**src/rtl/dht11_reader.sv**
```systemverilog
// DHT11 single-wire reader: issues the start pulse, times the sensor's response and
// 40 data bits, verifies the checksum and holds the last good humidity/temperature.
module dht11_reader #(
  parameter int TICK_DIV     = 50,
  parameter int START_LOW_US = 18000,
  parameter int BIT1_THR_US  = 50,
  parameter int TIMEOUT_US   = 200,
  parameter int GAP_US       = 1000
) (
  input  logic       clk,
  input  logic       rst_n,
  input  logic       start,
  input  logic       dht_in,
  output logic       dht_oe,
  output logic       busy,
  output logic       valid,
  output logic [7:0] hum,
  output logic [7:0] temp,
  output logic       err_timeout,
  output logic       err_checksum
);
  localparam int PW = (TICK_DIV > 1) ? $clog2(TICK_DIV) : 1;

  typedef enum logic [3:0] {
    S_IDLE, S_START_LOW, S_WAIT_ACK, S_RESP_LOW, S_RESP_HIGH,
    S_BIT_LOW, S_BIT_HIGH, S_CHECK, S_DONE
  } state_t;

  state_t        state_q, state_d;
  logic          sync1_q, sync2_q, prev_q;
  logic [PW-1:0] presc_q;
  logic [15:0]   phase_q, phase_nx, cool_q;
  logic [39:0]   data_q, data_d;
  logic [5:0]    cnt_q, cnt_d;
  logic          ok_q, err_to_q;
  logic [7:0]    hum_q, temp_q, sum;
  logic          tick, fall, rise, in_wait, timeout, bit_val, sum_ok, load_cool;

  assign tick     = (presc_q == PW'(TICK_DIV - 1));
  // phase_nx is the elapsed-us count including the current cycle, so duration
  // compares see exactly N us after N*TICK_DIV cycles in a state.
  assign phase_nx = (phase_q == 16'hFFFF) ? phase_q : phase_q + {15'd0, tick};
  assign fall     = prev_q & ~sync2_q;
  assign rise     = ~prev_q & sync2_q;
  assign in_wait  = state_q inside {S_WAIT_ACK, S_RESP_LOW, S_RESP_HIGH, S_BIT_LOW, S_BIT_HIGH};
  assign timeout  = in_wait && (phase_nx >= 16'(TIMEOUT_US));
  assign bit_val  = (phase_nx >= 16'(BIT1_THR_US));
  assign sum      = data_q[39:32] + data_q[31:24] + data_q[23:16] + data_q[15:8];
  assign sum_ok   = (sum == data_q[7:0]);

  always_comb begin
    state_d   = state_q;
    data_d    = data_q;
    cnt_d     = cnt_q;
    load_cool = 1'b0;
    case (state_q)
      S_IDLE:      if (start && cool_q == 16'd0) begin
                     state_d = S_START_LOW;
                     cnt_d   = 6'd0;
                   end
      S_START_LOW: if (phase_nx >= 16'(START_LOW_US)) state_d = S_WAIT_ACK;
      S_WAIT_ACK:  if (fall) state_d = S_RESP_LOW;
      S_RESP_LOW:  if (rise) state_d = S_RESP_HIGH;
      S_RESP_HIGH: if (fall) state_d = S_BIT_LOW;
      S_BIT_LOW:   if (rise) state_d = S_BIT_HIGH;
      S_BIT_HIGH:  if (fall) begin
                     data_d  = {data_q[38:0], bit_val};
                     cnt_d   = cnt_q + 6'd1;
                     state_d = (cnt_q == 6'd39) ? S_CHECK : S_BIT_LOW;
                   end
      S_CHECK:     state_d = S_DONE;
      S_DONE:      begin
                     state_d   = S_IDLE;
                     load_cool = 1'b1;
                   end
      default:     state_d = S_IDLE;
    endcase
    // An expired phase overrides any edge seen in the same cycle.
    if (timeout) begin
      state_d   = S_IDLE;
      data_d    = data_q;
      cnt_d     = cnt_q;
      load_cool = 1'b1;
    end
  end

  always_ff @(posedge clk or negedge rst_n) begin
    if (!rst_n) begin
      state_q  <= S_IDLE;
      sync1_q  <= 1'b1;
      sync2_q  <= 1'b1;
      prev_q   <= 1'b1;
      presc_q  <= '0;
      phase_q  <= '0;
      cool_q   <= '0;
      data_q   <= '0;
      cnt_q    <= '0;
      ok_q     <= 1'b0;
      err_to_q <= 1'b0;
      hum_q    <= '0;
      temp_q   <= '0;
    end else begin
      sync1_q  <= dht_in;
      sync2_q  <= sync1_q;
      prev_q   <= sync2_q;
      state_q  <= state_d;
      data_q   <= data_d;
      cnt_q    <= cnt_d;
      err_to_q <= timeout;
      if (state_d != state_q) begin
        presc_q <= '0;
        phase_q <= '0;
      end else begin
        presc_q <= tick ? '0 : presc_q + PW'(1);
        phase_q <= phase_nx;
      end
      if (load_cool)
        cool_q <= 16'(GAP_US);
      else if (state_q == S_IDLE && tick && cool_q != 16'd0)
        cool_q <= cool_q - 16'd1;
      if (state_q == S_CHECK) begin
        ok_q <= sum_ok;
        if (sum_ok) begin
          hum_q  <= data_q[39:32];
          temp_q <= data_q[23:16];
        end
      end
    end
  end

  assign dht_oe       = (state_q == S_START_LOW);
  assign busy         = (state_q != S_IDLE);
  assign valid        = (state_q == S_DONE) && ok_q;
  assign err_checksum = (state_q == S_DONE) && !ok_q;
  assign err_timeout  = err_to_q;
  assign hum          = hum_q;
  assign temp         = temp_q;
endmodule
```
**config.mk**
```make
export PLATFORM = ihp-sg13g2
export DESIGN_NAME = dht11_reader
export DESIGN_NICKNAME = d
export VERILOG_FILES = /design/src/rtl/dht11_reader.sv
export SDC_FILE = /design/constraint.sdc
export NUM_CORES = 1
export LEC_CHECK = 0
export BUFFER_PORTS_ARGS = -buffer_cell sg13g2_buf_1
export CORE_ASPECT_RATIO = 1.25
export CORE_MARGIN = 20
export CORE_UTILIZATION = 62
export DETAILED_ROUTE_END_ITERATION = 6
export GPL_TIMING_DRIVEN = 0
export PLACE_DENSITY = 0.92
export REMOVE_ABC_BUFFERS = 1
export SYNTH_ARGS = -nofsm -noshare
export SYNTH_HDL_FRONTEND = slang
export SYNTH_SLANG_ARGS = --single-unit
```
**constraint.sdc**
```tcl
create_clock -name clk -period 2.9 [get_ports clk]
set_input_delay 0.58 -clock clk [delete_from_list [all_inputs] [get_ports clk]]
set_output_delay 0.58 -clock clk [all_outputs]
set_load 0.01 [all_outputs]
```
**ihp-sg13g2_excerpts/config.mk**
```make
# From ihp-sg13g2/config.mk (excerpt)
# A value set with ?= is a default, which the design's own settings replace.
export DONT_USE_CELLS += \
sg13g2_lgcp_1 \
sg13g2_sighold \
sg13g2_slgcp_1 \
sg13g2_dfrbp_2
export IO_PLACER_V ?= Metal2
export IO_PLACER_H ?= Metal3
export CORE_MARGIN ?= 17.5
export PLACE_DENSITY ?= 0.65
export MIN_ROUTING_LAYER    ?= Metal2
export MAX_ROUTING_LAYER    ?= Metal5
```
**ihp-sg13g2_excerpts/tech.lef**
```lef
# From ihp-sg13g2/lef/sg13g2_tech.lef (excerpt)
LAYER Metal1
  TYPE ROUTING ;
  DIRECTION HORIZONTAL ;
  PITCH 0.42 ;
  WIDTH 0.16 ;
END Metal1
LAYER Metal2
  TYPE ROUTING ;
  DIRECTION VERTICAL ;
  PITCH 0.48 ;
  WIDTH 0.20 ;
END Metal2
LAYER Metal3
  TYPE ROUTING ;
  DIRECTION HORIZONTAL ;
  PITCH 0.42 ;
  WIDTH 0.20 ;
END Metal3
LAYER Metal4
  TYPE ROUTING ;
  DIRECTION VERTICAL ;
  PITCH 0.48 ;
  WIDTH 0.20 ;
END Metal4
LAYER Metal5
  TYPE ROUTING ;
  DIRECTION HORIZONTAL ;
  PITCH 0.42 ;
  WIDTH 0.20 ;
END Metal5
# From ihp-sg13g2/lef/sg13g2_stdcell.lef (excerpt)
SITE CoreSite
  CLASS CORE ;
  SIZE 0.48 BY 3.78 ;
END CoreSite
```
**ihp-sg13g2_excerpts/setRC.tcl**
```tcl
# From ihp-sg13g2/setRC.tcl (excerpt)
# Resistance in kohm and capacitance in pF, per um of wire. Final timing uses extracted values instead.
set_layer_rc -layer Metal2 -resistance 2.53519E-03 -capacitance 1.69121E-04
set_layer_rc -layer Metal3 -resistance 1.54329E-03 -capacitance 1.82832E-04
set_layer_rc -layer Metal4 -resistance 6.31424E-04 -capacitance 1.66454E-04
set_layer_rc -layer Metal5 -resistance 6.84051E-04 -capacitance 8.57431E-05
set_wire_rc -signal -resistance 2.07259E-03 -capacitance 1.73072E-04
set_wire_rc -clock -resistance 2.48603E-03 -capacitance 1.44812E-04
```
**ihp-sg13g2_excerpts/cells.lib**
```liberty
/* An excerpt, not the whole library; the values are those that the flow read. It holds, for a
   selection of cell families, the type with the most total area after synthesis of the first run.
   Some cells of the worst setup path after synthesis of the first run are included. Some of that
   path's arcs have their delay table, with only the index points near the path's slews and loads.
   Of an arc's conditions, only those that set its delay on the path are kept. Everything else is
   left out. */
/* ihp-sg13g2/lib/sg13g2_stdcell_typ_1p20V_25C.lib */
library (sg13g2_stdcell_typ_1p20V_25C) {
  delay_model : table_lookup;
  capacitive_load_unit (1,pf);
  leakage_power_unit : "1pW";
  time_unit : "1ns";
  voltage_unit : "1V";
  input_threshold_pct_fall : 50;
  input_threshold_pct_rise : 50;
  nom_temperature : 25;
  nom_voltage : 1.2;
  output_threshold_pct_fall : 50;
  output_threshold_pct_rise : 50;
  slew_lower_threshold_pct_fall : 20;
  slew_lower_threshold_pct_rise : 20;
  slew_upper_threshold_pct_fall : 80;
  slew_upper_threshold_pct_rise : 80;
  operating_conditions (sg13g2_stdcell_typ_1p20V_25C) {
    process : 1;
    temperature : 25;
    voltage : 1.2;
  }
  lu_table_template (TIMING_DELAY_7x7ds1) {
    variable_1 : input_net_transition;
    variable_2 : total_output_net_capacitance;
  }
  cell (sg13g2_a22oi_1) {
    area : 10.8486;
    pin (Y) {
      direction : "output";
      function : "!((A1*A2)+(B1*B2))";
      timing () {
        related_pin : "A2";
        timing_sense : negative_unate;
        timing_type : combinational;
        when : "(A1 * B1)";
        cell_fall (TIMING_DELAY_7x7ds1) {
          index_1 ("0.0966, 0.174");
          index_2 ("0.001, 0.0234");
          values ( \
            "0.0785711, 0.180684", \
            "0.0991092, 0.213344" \
          );
        }
      }
    }
    pin (A1) {
      direction : "input";
      capacitance : 0.00310361;
    }
    pin (A2) {
      direction : "input";
      capacitance : 0.00309569;
    }
    pin (B1) {
      direction : "input";
      capacitance : 0.00303787;
    }
    pin (B2) {
      direction : "input";
      capacitance : 0.00301539;
    }
  }
  cell (sg13g2_buf_8) {
    area : 23.5872;
    pin (X) {
      direction : "output";
      function : "A";
      timing () {
        related_pin : "A";
        timing_sense : positive_unate;
        timing_type : combinational;
        cell_rise (TIMING_DELAY_7x7ds1) {
          index_1 ("0.0186, 0.0966, 0.174");
          index_2 ("0.001, 0.1872, 0.312");
          values ( \
            "0.0558704, 0.128711, 0.172578", \
            "0.0936785, 0.167695, 0.211413", \
            "0.118276, 0.194256, 0.23788" \
          );
        }
      }
    }
    pin (A) {
      direction : "input";
      capacitance : 0.00856578;
    }
  }
  cell (sg13g2_dfrbpq_1) {
    area : 48.9888;
    cell_leakage_power : 510.516;
    pin (Q) {
      direction : "output";
      function : "IQ";
      timing () {
        related_pin : "CLK";
        timing_sense : non_unate;
        timing_type : rising_edge;
        cell_rise (TIMING_DELAY_7x7ds1) {
          index_1 ("0.0186, 0.0966, 0.174");
          index_2 ("0.001, 0.0234, 0.039");
          values ( \
            "0.156312, 0.221556, 0.264872", \
            "0.193883, 0.259702, 0.303134", \
            "0.219552, 0.28525, 0.328671" \
          );
        }
      }
    }
    pin (CLK) {
      direction : "input";
      capacitance : 0.00276968;
    }
    pin (D) {
      direction : "input";
      capacitance : 0.00141962;
    }
    pin (RESET_B) {
      direction : "input";
      capacitance : 0.00508666;
    }
    ff (IQ,IQN) {
      clear : "RESET_B'";
      clocked_on : "CLK";
      next_state : "D";
    }
  }
  cell (sg13g2_mux2_1) {
    area : 18.144;
    cell_leakage_power : 246.339;
    pin (X) {
      direction : "output";
      function : "(!S*A0)+(S*A1)";
      timing () {
        related_pin : "S";
        timing_sense : negative_unate;
        timing_type : combinational;
        when : "(A0 * !A1)";
        cell_fall (TIMING_DELAY_7x7ds1) {
          index_1 ("0.0186, 0.0966, 0.174");
          index_2 ("0.001, 0.0234, 0.039");
          values ( \
            "0.138607, 0.204684, 0.240811", \
            "0.171992, 0.237997, 0.274246", \
            "0.193266, 0.259153, 0.295551" \
          );
        }
      }
    }
    pin (A0) {
      direction : "input";
      capacitance : 0.00278055;
    }
    pin (A1) {
      direction : "input";
      capacitance : 0.00288461;
    }
    pin (S) {
      direction : "input";
      capacitance : 0.00505031;
    }
  }
  cell (sg13g2_xnor2_1) {
    area : 14.5152;
    cell_leakage_power : 194.767;
    pin (Y) {
      direction : "output";
      function : "!(A^B)";
      timing () {
        related_pin : "A";
        timing_sense : non_unate;
        timing_type : combinational;
        cell_rise (TIMING_DELAY_7x7ds1) {
          index_1 ("0.0186, 0.0966, 0.174");
          index_2 ("0.001, 0.0234");
          values ( \
            "0.0543961, 0.186415", \
            "0.0819378, 0.218583", \
            "0.0990472, 0.246367" \
          );
        }
      }
    }
    pin (A) {
      direction : "input";
      capacitance : 0.00562179;
    }
    pin (B) {
      direction : "input";
      capacitance : 0.00508831;
    }
  }
}
```
-- The excerpt's cells in the synthesized netlist of the first run
- instances and area (library cell ; number ; area (um^2)):
    dfrbpq_1 ; 109 ; 5339.8
    mux2_1 ; 50 ; 907.2
    xnor2_1 ; 42 ; 609.6
    buf_8 ; 7 ; 165.1
    a22oi_1 ; 7 ; 75.9
    other types (31) ; 452 ; 4361.8
    all cells ; 667 ; 11459.5

-- Slew, load and delay along the worst setup path after synthesis of the first run
No wires, ideal clock.
- path type: reg-to-reg
- launch clock arrival: 0.0000 ns
- arcs (library cell ; timing arc ; edge in and out ; input slew (ns) ; load capacitance (pF) ; arc delay (ns) ; arrival at the output (ns)):
    dfrbpq_1 ; CLK to Q ; rise to rise ; 0.0000 ; 0.0087 ; 0.1698 ; 0.1698
    buf_8 ; A to X ; rise to rise ; 0.0467 ; 0.0285 ; 0.0803 ; 0.2501
    xnor2_1 ; A to Y ; rise to rise ; 0.0289 ; 0.0108 ; 0.1158 ; 0.3659
    xnor2_1 ; A to Y ; rise to rise ; 0.1187 ; 0.0138 ; 0.1668 ; 0.5328
    mux2_1 ; S to X ; rise to fall ; 0.1482 ; 0.0059 ; 0.2005 ; 0.7332
    a21oi_1 ; A2 to Y ; fall to rise ; 0.0440 ; 0.0144 ; 0.1435 ; 0.8767
    a22oi_1 ; A2 to Y ; rise to fall ; 0.1473 ; 0.0125 ; 0.1483 ; 1.0250
    a221oi_1 ; B2 to Y ; fall to rise ; 0.1169 ; 0.0025 ; 0.1557 ; 1.1808
    and4_1 ; C to X ; rise to rise ; 0.1071 ; 0.0102 ; 0.2012 ; 1.3820
    mux2_1 ; S to X ; rise to fall ; 0.0666 ; 0.0030 ; 0.1649 ; 1.5469
    a221oi_1 ; A2 to Y ; fall to rise ; 0.0363 ; 0.0039 ; 0.1510 ; 1.6979
    buf_4 ; A to X ; rise to rise ; 0.1185 ; 0.0444 ; 0.1572 ; 1.8551
    buf_8 ; A to X ; rise to rise ; 0.0633 ; 0.0486 ; 0.0963 ; 1.9514
    mux2_1 ; S to X ; rise to fall ; 0.0391 ; 0.0014 ; 0.1486 ; 2.1001
- arrival time: 2.1001 ns
- required time: 2.7779 ns
- setup slack: 0.6778 ns

==> reports/results.txt, run 1 <==
Netlist cell types -> 36
# IOs -> 25
Nets -> 724
Reg2reg end -> temp[6]$_DFFE_PN0P_
# fillers -> 786
Top cells by area, synth -> dfrbpq_1 47%, mux2_1 7.9%, xnor2_1 5.3%, o21ai_1 3.6%, nand2_1 3.4%
Largest net degree at the start of global routing -> 17
DIE AREA -> 31000 um^2
Worst Setup SP -> data_q[17]$_DFFE_PN0P_
Vias per Instance -> 6.90
CTS clk-pin slew, worst paths -> 0.03 ns
First-pass GRT wire length -> 30400 um
Synth Warn # -> 1
DRC viols -> 0
Failing checks -> max-fanout violations
Hold Path Cell Cnt -> 0
CTS tree -> built
# H-tree levels -> 4
RSZ-0062 raised after global routing -> false
PortBufs -> 24
Tcrit/Tclk final -> 0.952
Worst reg2reg path depth -> 14
Sequential-to-total area share from yosys stat -> 0.466
Max cap viols -> 0
Cells after synthesis -> 667
Vias in the first global route -> 4824
Die X -> 162 um
Hold Buf Count CTS -> 0
End-of-flow core utilization -> 0.686
Tap Cells -> 0
Leakage power -> 435 nW
Crit path DAT -> 2.94 ns
Final WL -> 18700 um
Final hold vios -> 0
Crit-path max FO -> 8
Relative slew margins -> 0.855
Global route total overflow -> 0
Top_reg_cell synth -> dfrbpq_1
Skew-Pair Late Insertion Delay -> 0.30 ns
Crit path to -> temp[6]$_DFFE_PN0P_
DR iter-0 viols -> 404
Total CTS buffers -> 17
Worst-Margin Slew -> 0.362 ns
CP Capture Type -> register
Core area -> 17900 um^2
Tot GR Track Use -> 0.0833
Reg2Reg Launch Point -> data_q[17]$_DFFE_PN0P_
Die height -> 192 um
Clock sinks -> 109
Critical-path cell list -> buf_1, xnor2_1, xnor2_1, mux2_1, a21oi_1, a22oi_1, buf_4, a221oi_1, and4_1, mux2_1, a221oi_1, buf_4, buf_2, mux2_1
Clk_skew -> 0.00731 ns
Area Growth Syn to Fin -> 7.22%
Pwr dens -> 269 nW/um^2
F_max -> 362 MHz
Top cell by count, worst path -> mux2_1
Worst R2R Setup Slack -> 0.14 ns
Placer Congestion -> 0.485
CTS root buf -> buf_8
Pins over their fanout limit -> 1
CP peak stage delay -> 0.23 ns
Synth top area share -> 0.466
Fraction of layout cells with a size suffix above 1 -> 0.0569
Final Max Slew Viols -> 0
Starting Density -> 0.640
# rows -> 39
Dominant cell type by area after synthesis -> dfrbpq_1
Antenna violations before repair -> 0
Vias -> 4976
Critical path startpoint category -> register
#FFs+latches synth -> 109
HP Class -> register to register
Syn_area_per_cell -> 17.2 um^2
Minimum clock period -> 2.76 ns
Status -> finished, violations left
Post-DRT Antenna Nets -> 0
Final HPWL DP -> 14000 um
Worst vdd ir -> 0.00428 V
Wire length per cell -> 26.0 um
Syn Std Cell Area -> 11500 um^2
Final setup viols -> 0
Critical path class -> register to register
Slowest cell on crit path -> and4_1
Clock Path Buffers -> 2
Setup TNS -> 0 ns
First-pass iteration count of the detailed router -> 5
Critical path required time -> 3.08 ns
N_diodes -> 0
[cell type report]
type / count / area [um^2] / area share
Inverter: 24 / 136 / 0.0111
Clock inverter: 3 / 16.3 / 0.00133
Timing Repair Buffer: 77 / 577 / 0.0470
Sequential cell: 109 / 5340 / 0.435
Clock buffer: 17 / 749 / 0.0610
Multi-Input combinational cell: 491 / 5470 / 0.445
[power by group]
part | switching, mW | internal, mW
Sequential | 0.000715 | 2.02
Clock | 0.428 | 0.829
Combinational | 0.0231 | 0.00509
Total | 0.452 | 2.85
[registers in the layout, indices dropped and copies added (netlist names), 4 cells and up]
| signal | flops |
|---|---|
| cnt_q | 6 |
| cool_q | 16 |
| data_q | 40 |
| hum | 8 |
| phase_q | 16 |
| presc_q | 6 |
| state_q | 4 |
| temp | 8 |
[layer usage]
layer	GRT usage	routed length, um	up-vias
Metal2	0.233	10500	2269
Metal4	0.00296	1010	6
Metal1	-	-	2500
Metal3	0.113	7180	201
Metal5	0	29	-
[cell families after synthesis]
logic type | Yosys count | synth area share
mux | 50 | 0.0792
buf+inv | 67 | 0.0568
xor+xnor | 66 | 0.0836
compound gates | 114 | 0.0988
simple gates | 261 | 0.216
flops | 109 | 0.466
[metrics by stage]
stage | hold slack (ns) | cell area [um^2] | power [mW] | setup WS, ns | instances
final | 0.198 | 12300 | 3.30 | 0.139 | 721
after global routing | 0.205 | 12300 | 3.37 | 0.00183 | 721
after CTS | 0.199 | 12200 | 3.31 | 0.00109 | 716
after detailed placement | 0.190 | 11500 | 2.06 | -0.388 | 695
after global placement | 0.187 | 11100 | 2.07 | -0.646 | 648
after floorplan | 0.184 | 10900 | 2.04 | 0.0384 | 624
[worst max-delay path, delay by kind of cell, from the launching register on]
kind,cells,cell delay [ns]
buffers and inverters,4,0.60
AOI/OAI and AO/OA,4,0.67
xor gates and xnor gates,2,0.37
DFF,1,0.18
muxes,3,0.59
and+or+nand+nor,1,0.23
[placed cells by master (no fill, tap or decap), types with 26 or more instances in the layout]
cell        n
o21ai_1    45
nor2_1     53
buf_1      73
a21oi_1    42
inv_1      26
mux2_1     50
nand2_1    53
dfrbpq_1  109
xnor2_1    42
[cells in the mapped netlist (3+ instances only)]
library cell / n
buf_2: 8
and4_1: 5
xor2_1: 24
a21oi_1: 42
nor3_1: 21
nand3b_1: 3
or2_1: 6
buf_4: 5
nor4_2: 3
o21ai_1: 45
a21o_1: 13
nor2b_1: 9
nand2b_1: 10
or3_1: 6
or4_1: 4
nor2_1: 53
mux2_1: 50
nand3_1: 24
xnor2_1: 42
a22oi_1: 7
inv_1: 23
and2_1: 20
and3_1: 12
nand2_1: 53
buf_8: 7
a221oi_1: 6
nor4_1: 10
buf_1: 22
nor3_2: 13
nand4_1: 7
dfrbpq_1: 109
[timing repair]
action | CTS | global route
setup buffers | 1 | 5
setup endpoints to repair | 15 | 8
pin swaps | 2 | 2
hold endpoints to repair | 0 | 0
cloned | 0 | 0
resized for setup | 3 | 0
[worst min path at each step]
stage,from,to,slack [ns]
4_1_cts,sync1_q$_DFF_PN1_,sync2_q$_DFF_PN1_,0.20
6_report,sync1_q$_DFF_PN1_,sync2_q$_DFF_PN1_,0.20
3_5_place_dp,sync1_q$_DFF_PN1_,sync2_q$_DFF_PN1_,0.19
5_1_grt,sync1_q$_DFF_PN1_,sync2_q$_DFF_PN1_,0.21
3_3_place_gp,sync1_q$_DFF_PN1_,sync2_q$_DFF_PN1_,0.19
2_1_floorplan,sync1_q$_DFF_PN1_,sync2_q$_DFF_PN1_,0.18
Note: power is estimated with default switching activity, not from simulation.
==> run 2: changes to the inputs <==
--- a/config.mk
+++ b/config.mk
@@ -7,7 +7,6 @@
 export LEC_CHECK = 0
 export BUFFER_PORTS_ARGS = -buffer_cell sg13g2_buf_1
 export CORE_ASPECT_RATIO = 1.25
-export CORE_MARGIN = 20
 export CORE_UTILIZATION = 62
 export DETAILED_ROUTE_END_ITERATION = 6
 export GPL_TIMING_DRIVEN = 0
==> reports/results.txt, run 2 (synthesized netlist as in run 1, its figures left out) <==
Status -> finished, violations left
Failing checks -> max-fanout violations
# rows -> 39
Clock Path Buffers -> 2
Final setup viols -> 0
Metal2 Wirelength -> 11000 um
DIE AREA -> 29300 um^2
Clock sinks -> 109
Metal4 wire length -> 1490 um
CTS root buf -> buf_8
Top Registers -> data_q: 40 flops, cool_q: 16 flops, phase_q: 16 flops
Max reg flops -> 40
End-of-flow core utilization -> 0.690
Crit path DAT -> 2.91 ns
# IOs -> 25
Fraction of layout cells with a size suffix above 1 -> 0.0567
Final Max Slew Viols -> 0
Final Instance Count excl. Fillers -> 723
Critical path startpoint category -> register
Top cell by count, worst path -> mux2_1
Area taken by multi-input logic gates -> 5470 um^2
Pwr dens -> 268 nW/um^2
Pins over their fanout limit -> 1
Tap Cells -> 0
Crit-path max FO -> 8
HP Class -> register to register
Die X -> 157 um
CP Capture Type -> register
Vias in the first global route -> 4835
Leakage power -> 432 nW
Final WL -> 19800 um
Nets -> 726
First-pass iteration count of the detailed router -> 6
Tcrit/Tclk final -> 0.943
Global route total overflow -> 0
Post-Place Cells -> 695
First-pass GRT wire length -> 31400 um
Critical-path cell list -> buf_1, xnor2_1, xnor2_1, mux2_1, a21oi_1, a22oi_1, buf_1, a22oi_1, and4_1, mux2_1, a221oi_1, buf_2, buf_4, buf_4, mux2_1
# fillers -> 758
CTS tree -> built
Final hold vios -> 0
WHS -> 0.198 ns
Most frequent cells in the layout -> 109 x dfrbpq_1, 75 x buf_1, 53 x nand2_1, 53 x nor2_1, 50 x mux2_1
Max cap viols -> 0
Power, Total -> 3.29 mW
Register area -> 5340 um^2
Vias -> 5171
DR iter-0 viols -> 358
Critical path required time -> 3.07 ns
Relative slew margins -> 0.857
Post-DRT Antenna Nets -> 0
N_diodes -> 0
Vias per Instance -> 7.15
DRC viols -> 0
Minimum clock period -> 2.74 ns
Largest net degree at the start of global routing -> 17
CTS clk-pin slew, worst paths -> 0.03 ns
Die height -> 187 um
Worst vdd ir -> 0.00463 V
Tot GR Track Use -> 0.0925
Worst-Margin Slew -> 0.357 ns
Area Growth Syn to Fin -> 7.35%
WL Metal3 -> 7340 um
# H-tree levels -> 4
Antenna violations before repair -> 0
Final HPWL DP -> 14100 um
Commonest non-fill, non-tap cell in the layout -> dfrbpq_1
F_max -> 366 MHz
Total CTS buffers -> 17
Core area -> 17800 um^2
Wire length per cell -> 27.4 um
Starting Density -> 0.643
Clk_skew -> 0.0154 ns
Critical path class -> register to register
Most flops, register -> data_q
PortBufs -> 24
Skew-Pair Late Insertion Delay -> 0.30 ns
Placed standard-cell area -> 11500 um^2
CP peak stage delay -> 0.23 ns
Slowest cell on crit path -> and4_1
Post-Layout Inst Area -> 12300 um^2
Placer Congestion -> 0.462
run 2: cell type report:
type	instances	share of cell area
inverter	24	0.0111
clock inverter	3	0.00133
timing repair buffer	79	0.0481
multi-input combinational	491	0.445
clock buffer	17	0.0609
sequential	109	0.434
run 2: metal layers:
| layer | part of all wire | global-route usage | up-vias |
|---|---|---|---|
| Metal1 | - | - | 2505 |
| Metal2 | 0.55 | 0.265 | 2396 |
| Metal3 | 0.37 | 0.118 | 263 |
| Metal4 | 0.075 | 0.00390 | 7 |
| Metal5 | 0.00086 | 0 | - |
run 2: report_power, final:
part	total [mW]	internal (mW)	switching, mW
logic	0.0282	0.00510	0.0230
clock network	1.25	0.829	0.421
registers	2.02	2.02	0.000902
total	3.29	2.85	0.444
run 2: path summary, 6_finish.rpt:
kind,from,slack [ns],cells past startpoint,to
worst min-delay path,sync1_q$_DFF_PN1_,0.20,0,sync2_q$_DFF_PN1_
worst max register to register,data_q[17]$_DFFE_PN0P_,0.16,15,temp[7]$_DFFE_PN0P_
min in group asynchronous,rst_n,0.62,2,phase_q[8]$_DFF_PN0_
worst min register to register,sync1_q$_DFF_PN1_,0.20,0,sync2_q$_DFF_PN1_
worst max-delay path,data_q[17]$_DFFE_PN0P_,0.16,15,temp[7]$_DFFE_PN0P_
max in group asynchronous,rst_n,1.51,5,data_q[31]$_DFFE_PN0P_
run 2: worst max-delay path: cells and delay by family (launching register included):
kind,cells,cell delay [ns]
AOI/OAI and AO/OA,4,0.58
xor gates and xnor gates,2,0.36
buffers and inverters,5,0.69
muxes,3,0.57
DFF,1,0.19
and+or+nand+nor,1,0.23
run 2: what timing repair did:
action,4_1_cts,5_1_grt
pin swaps,2,5
endpoints found under the hold margin,0,0
gates resized for setup,3,2
hold buffers,0,0
setup endpoints to repair,15,14
setup buffers,1,7
run 2: through the flow:
step	setup TNS [ns]	worst slack, ns
global placement	-52.31	-0.571
detailed placement	-2.74	-0.343
finish	0	0.164
CTS	0	0.00000488
floorplan	0	0.0384
global route	-0.0821	-0.0268
==> run 3: changes to the inputs <==
--- a/config.mk
+++ b/config.mk
@@ -5,12 +5,13 @@
 export SDC_FILE = /design/constraint.sdc
 export NUM_CORES = 1
 export LEC_CHECK = 0
+export ABC_AREA = 1
 export BUFFER_PORTS_ARGS = -buffer_cell sg13g2_buf_1
 export CORE_ASPECT_RATIO = 1.25
-export CORE_UTILIZATION = 62
+export CORE_UTILIZATION = 61
 export DETAILED_ROUTE_END_ITERATION = 6
 export GPL_TIMING_DRIVEN = 0
-export PLACE_DENSITY = 0.92
+export PLACE_DENSITY = 0.91
 export REMOVE_ABC_BUFFERS = 1
 export SYNTH_ARGS = -nofsm -noshare
 export SYNTH_HDL_FRONTEND = slang
==> reports/results.txt, run 3 <==
Status -> finished, violations left
Failing checks -> max-fanout violations
Top_reg_cell synth -> dfrbpq_1
Cells after synthesis -> 738
Synth top area share -> 0.488
Synth Warn # -> 1
Pwr dens -> 273 nW/um^2
Worst-Margin Slew -> 0.258 ns
First-pass GRT wire length -> 31300 um
Post-Place Cells -> 789
Vias per Instance -> 6.48
F_max -> 374 MHz
Post-Layout Inst Area -> 12100 um^2
Most flops, register -> data_q
Fraction of layout cells with a size suffix above 1 -> 0.104
#FFs+latches synth -> 109
Critical-path cell list -> nand3_1, nand2b_2, nor2_2, nand2_2, nor2_2, nand3_1, nand3b_1, buf_4, xnor2_1, nor2_2, nand2_2, nor3_2, nand3_1, o21ai_1, nand2_2, buf_1, buf_1, nor3_2
Antenna violations before repair -> 0
Nets -> 818
CTS root buf -> buf_8
Vias in the first global route -> 5049
First-pass iteration count of the detailed router -> 5
P_int -> 2.86 mW
N_diodes -> 0
Combinational Power Share -> 0.009
Wire length per cell -> 23.7 um
Tcrit/Tclk final -> 0.922
Total CTS buffers -> 17
CTS clk-pin slew, worst paths -> 0.03 ns
Slowest cell on crit path -> buf_1
Placed standard-cell area -> 11200 um^2
Critical path class -> register to register
Register area -> 5340 um^2
Clk_skew -> 0.0107 ns
Final HPWL DP -> 14100 um
Psw -> 0.440 mW
DIE AREA -> 28600 um^2
Max reg flops -> 40
Worst vdd ir -> 0.00437 V
Critical path startpoint category -> register
Commonest non-fill, non-tap cell in the layout -> nand2_1
Place WS -> -0.0908 ns
CP peak stage delay -> 0.25 ns
Clock Path Buffers -> 2
Leakage power -> 429 nW
# IOs -> 25
Crit-path max FO -> 8
Crit path DAT -> 2.82 ns
Placer Congestion -> 0.468
Pins over their fanout limit -> 1
Final hold vios -> 0
Final setup margin -> 0.226 ns
Core area -> 17500 um^2
Largest net degree at the start of global routing -> 17
Starting Density -> 0.623
# H-tree levels -> 4
Die height -> 185 um
Final setup viols -> 0
Vias -> 5280
# fillers -> 756
Final WL -> 19300 um
Clock power share -> 0.377
Area Growth Syn to Fin -> 10.5%
Final Max Slew Viols -> 0
Minimum clock period -> 2.67 ns
Area taken by multi-input logic gates -> 4860 um^2
CP Capture Type -> register
# rows -> 39
Netlist cell types -> 32
Critical path required time -> 3.05 ns
Most frequent cells in the layout -> 154 x nand2_1, 109 x dfrbpq_1, 94 x inv_1
Syn_area_per_cell -> 14.8 um^2
Tot GR Track Use -> 0.0935
Tap Cells -> 0
Relative slew margins -> 0.897
Critical path buffers and inverters -> 3
CTS tree -> built
Clock sinks -> 109
Max cap viols -> 0
List of most frequent post-synthesis cells -> 154 x nand2_1, 109 x dfrbpq_1, 91 x inv_1
Reg power frac -> 0.614
Final Instance Count excl. Fillers -> 815
DRC viols -> 0
Hold Buf Count CTS -> 0
HP Class -> register to register
WHS -> 0.190 ns
DR iter-0 viols -> 517
Syn Std Cell Area -> 10900 um^2
Power, Total -> 3.30 mW
Count leader, synth -> nand2_1
Global route total overflow -> 0
Die X -> 155 um
Top cells by area, synth -> dfrbpq_1 49%, nand2_1 10%, xnor2_1 5.3%, nand3_1 4.9%, inv_1 4.5%
PortBufs -> 24
Dominant cell type by area after synthesis -> dfrbpq_1
Skew-Pair Late Insertion Delay -> 0.30 ns
Post-DRT Antenna Nets -> 0
Delay-heaviest family, CP -> simple AND/OR/NAND/NOR gates
Sequential-to-total area share from yosys stat -> 0.488
Switching Share -> 0.133
Top Registers -> data_q: 40 flops, cool_q: 16 flops, phase_q: 16 flops
[run 3: cell types whose count changed in the layout (fill, tap and decap cells not counted), sizes merged, moves of 18 or more]
cell   before  now
and2       20    2
inv        27   96
mux2       50    2
nand2      53  169
nand3      24   59
xor2       24    3
[run 3: kinds of logic (layout without fill, tap and decap cells)]
group | Yosys count | in the layout | share of synthesized area
compound gates | 97 | 97 | 0.0829
xor+xnor | 43 | 43 | 0.0571
buf+inv | 114 | 191 | 0.0692
flops | 109 | 109 | 0.488
mux | 2 | 2 | 0.00332
simple gates | 373 | 373 | 0.299
[run 3: what timing repair did]
item / CTS / global route
setup buffers: 0 / 6
resized for setup: 3 / 16
setup endpoints to repair: 8 / 52
gates cloned: 0 / 0
pin swaps: 0 / 3
[run 3: power by group through the flow]
stage | Clock (mW) | Combinational, mW | Sequential, mW
after floorplan | 0 | 0.00143 | 2.05
after global placement | 0 | 0.0204 | 2.06
after detailed placement | 0 | 0.0292 | 2.04
after CTS | 1.26 | 0.0294 | 2.03
after global routing | 1.31 | 0.0320 | 2.03
final | 1.24 | 0.0288 | 2.03
[run 3: metrics by stage]
step,util,TNS (ns)
2_1_floorplan,-,-1.77
3_3_place_gp,0.619,-77.98
3_5_place_dp,0.639,-0.582
4_1_cts,0.683,0
5_1_grt,0.689,-0.0840
6_report,0.689,0
[run 3: worst paths after layout]
path,depth (start not counted),endpoint,slack (ns),from
max in group asynchronous,5,data_q[0]$_DFFE_PN0P_,1.52,rst_n
min reg2reg,0,sync2_q$_DFF_PN1_,0.19,sync1_q$_DFF_PN1_
max reg2reg,18,presc_q[0]$_DFF_PN0_,0.23,presc_q[0]$_DFF_PN0_
max,18,presc_q[0]$_DFF_PN0_,0.23,presc_q[0]$_DFF_PN0_
min,0,sync2_q$_DFF_PN1_,0.19,sync1_q$_DFF_PN1_
min in group asynchronous,3,cool_q[11]$_DFFE_PN0P_,0.80,rst_n
[run 3: worst reg2reg max path: stages, from the launching register on]
cell and delay, ns:
dfrbpq_1 0.22, nand3_1 0.10, nand2b_2 0.14, nor2_2 0.11
nand2_2 0.09, nor2_2 0.08, nand3_1 0.13, nand3b_1 0.15
buf_4 0.11, xnor2_1 0.13, nor2_2 0.10, nand2_2 0.08
nor3_2 0.15, nand3_1 0.17, o21ai_1 0.14, nand2_2 0.07
buf_1 0.19, buf_1 0.25, nor3_2 0.14
[run 3: cell type report]
class / count / share of cell area
clock inverters: 3 / 0.00135
clock buffers: 17 / 0.0620
flip-flops and latches: 109 / 0.442
multi-input cells: 515 / 0.402
repair buffers: 78 / 0.0506
inverters: 93 / 0.0422
[run 3: metal layers]
| metal | up-vias | track usage | wire (um) |
|---|---|---|---|
| Metal4 | 0 | 0.00609 | 1610 |
| Metal5 | - | 0 | 0 |
| Metal2 | 2404 | 0.263 | 10600 |
| Metal1 | 2623 | - | - |
| Metal3 | 253 | 0.122 | 7080 |
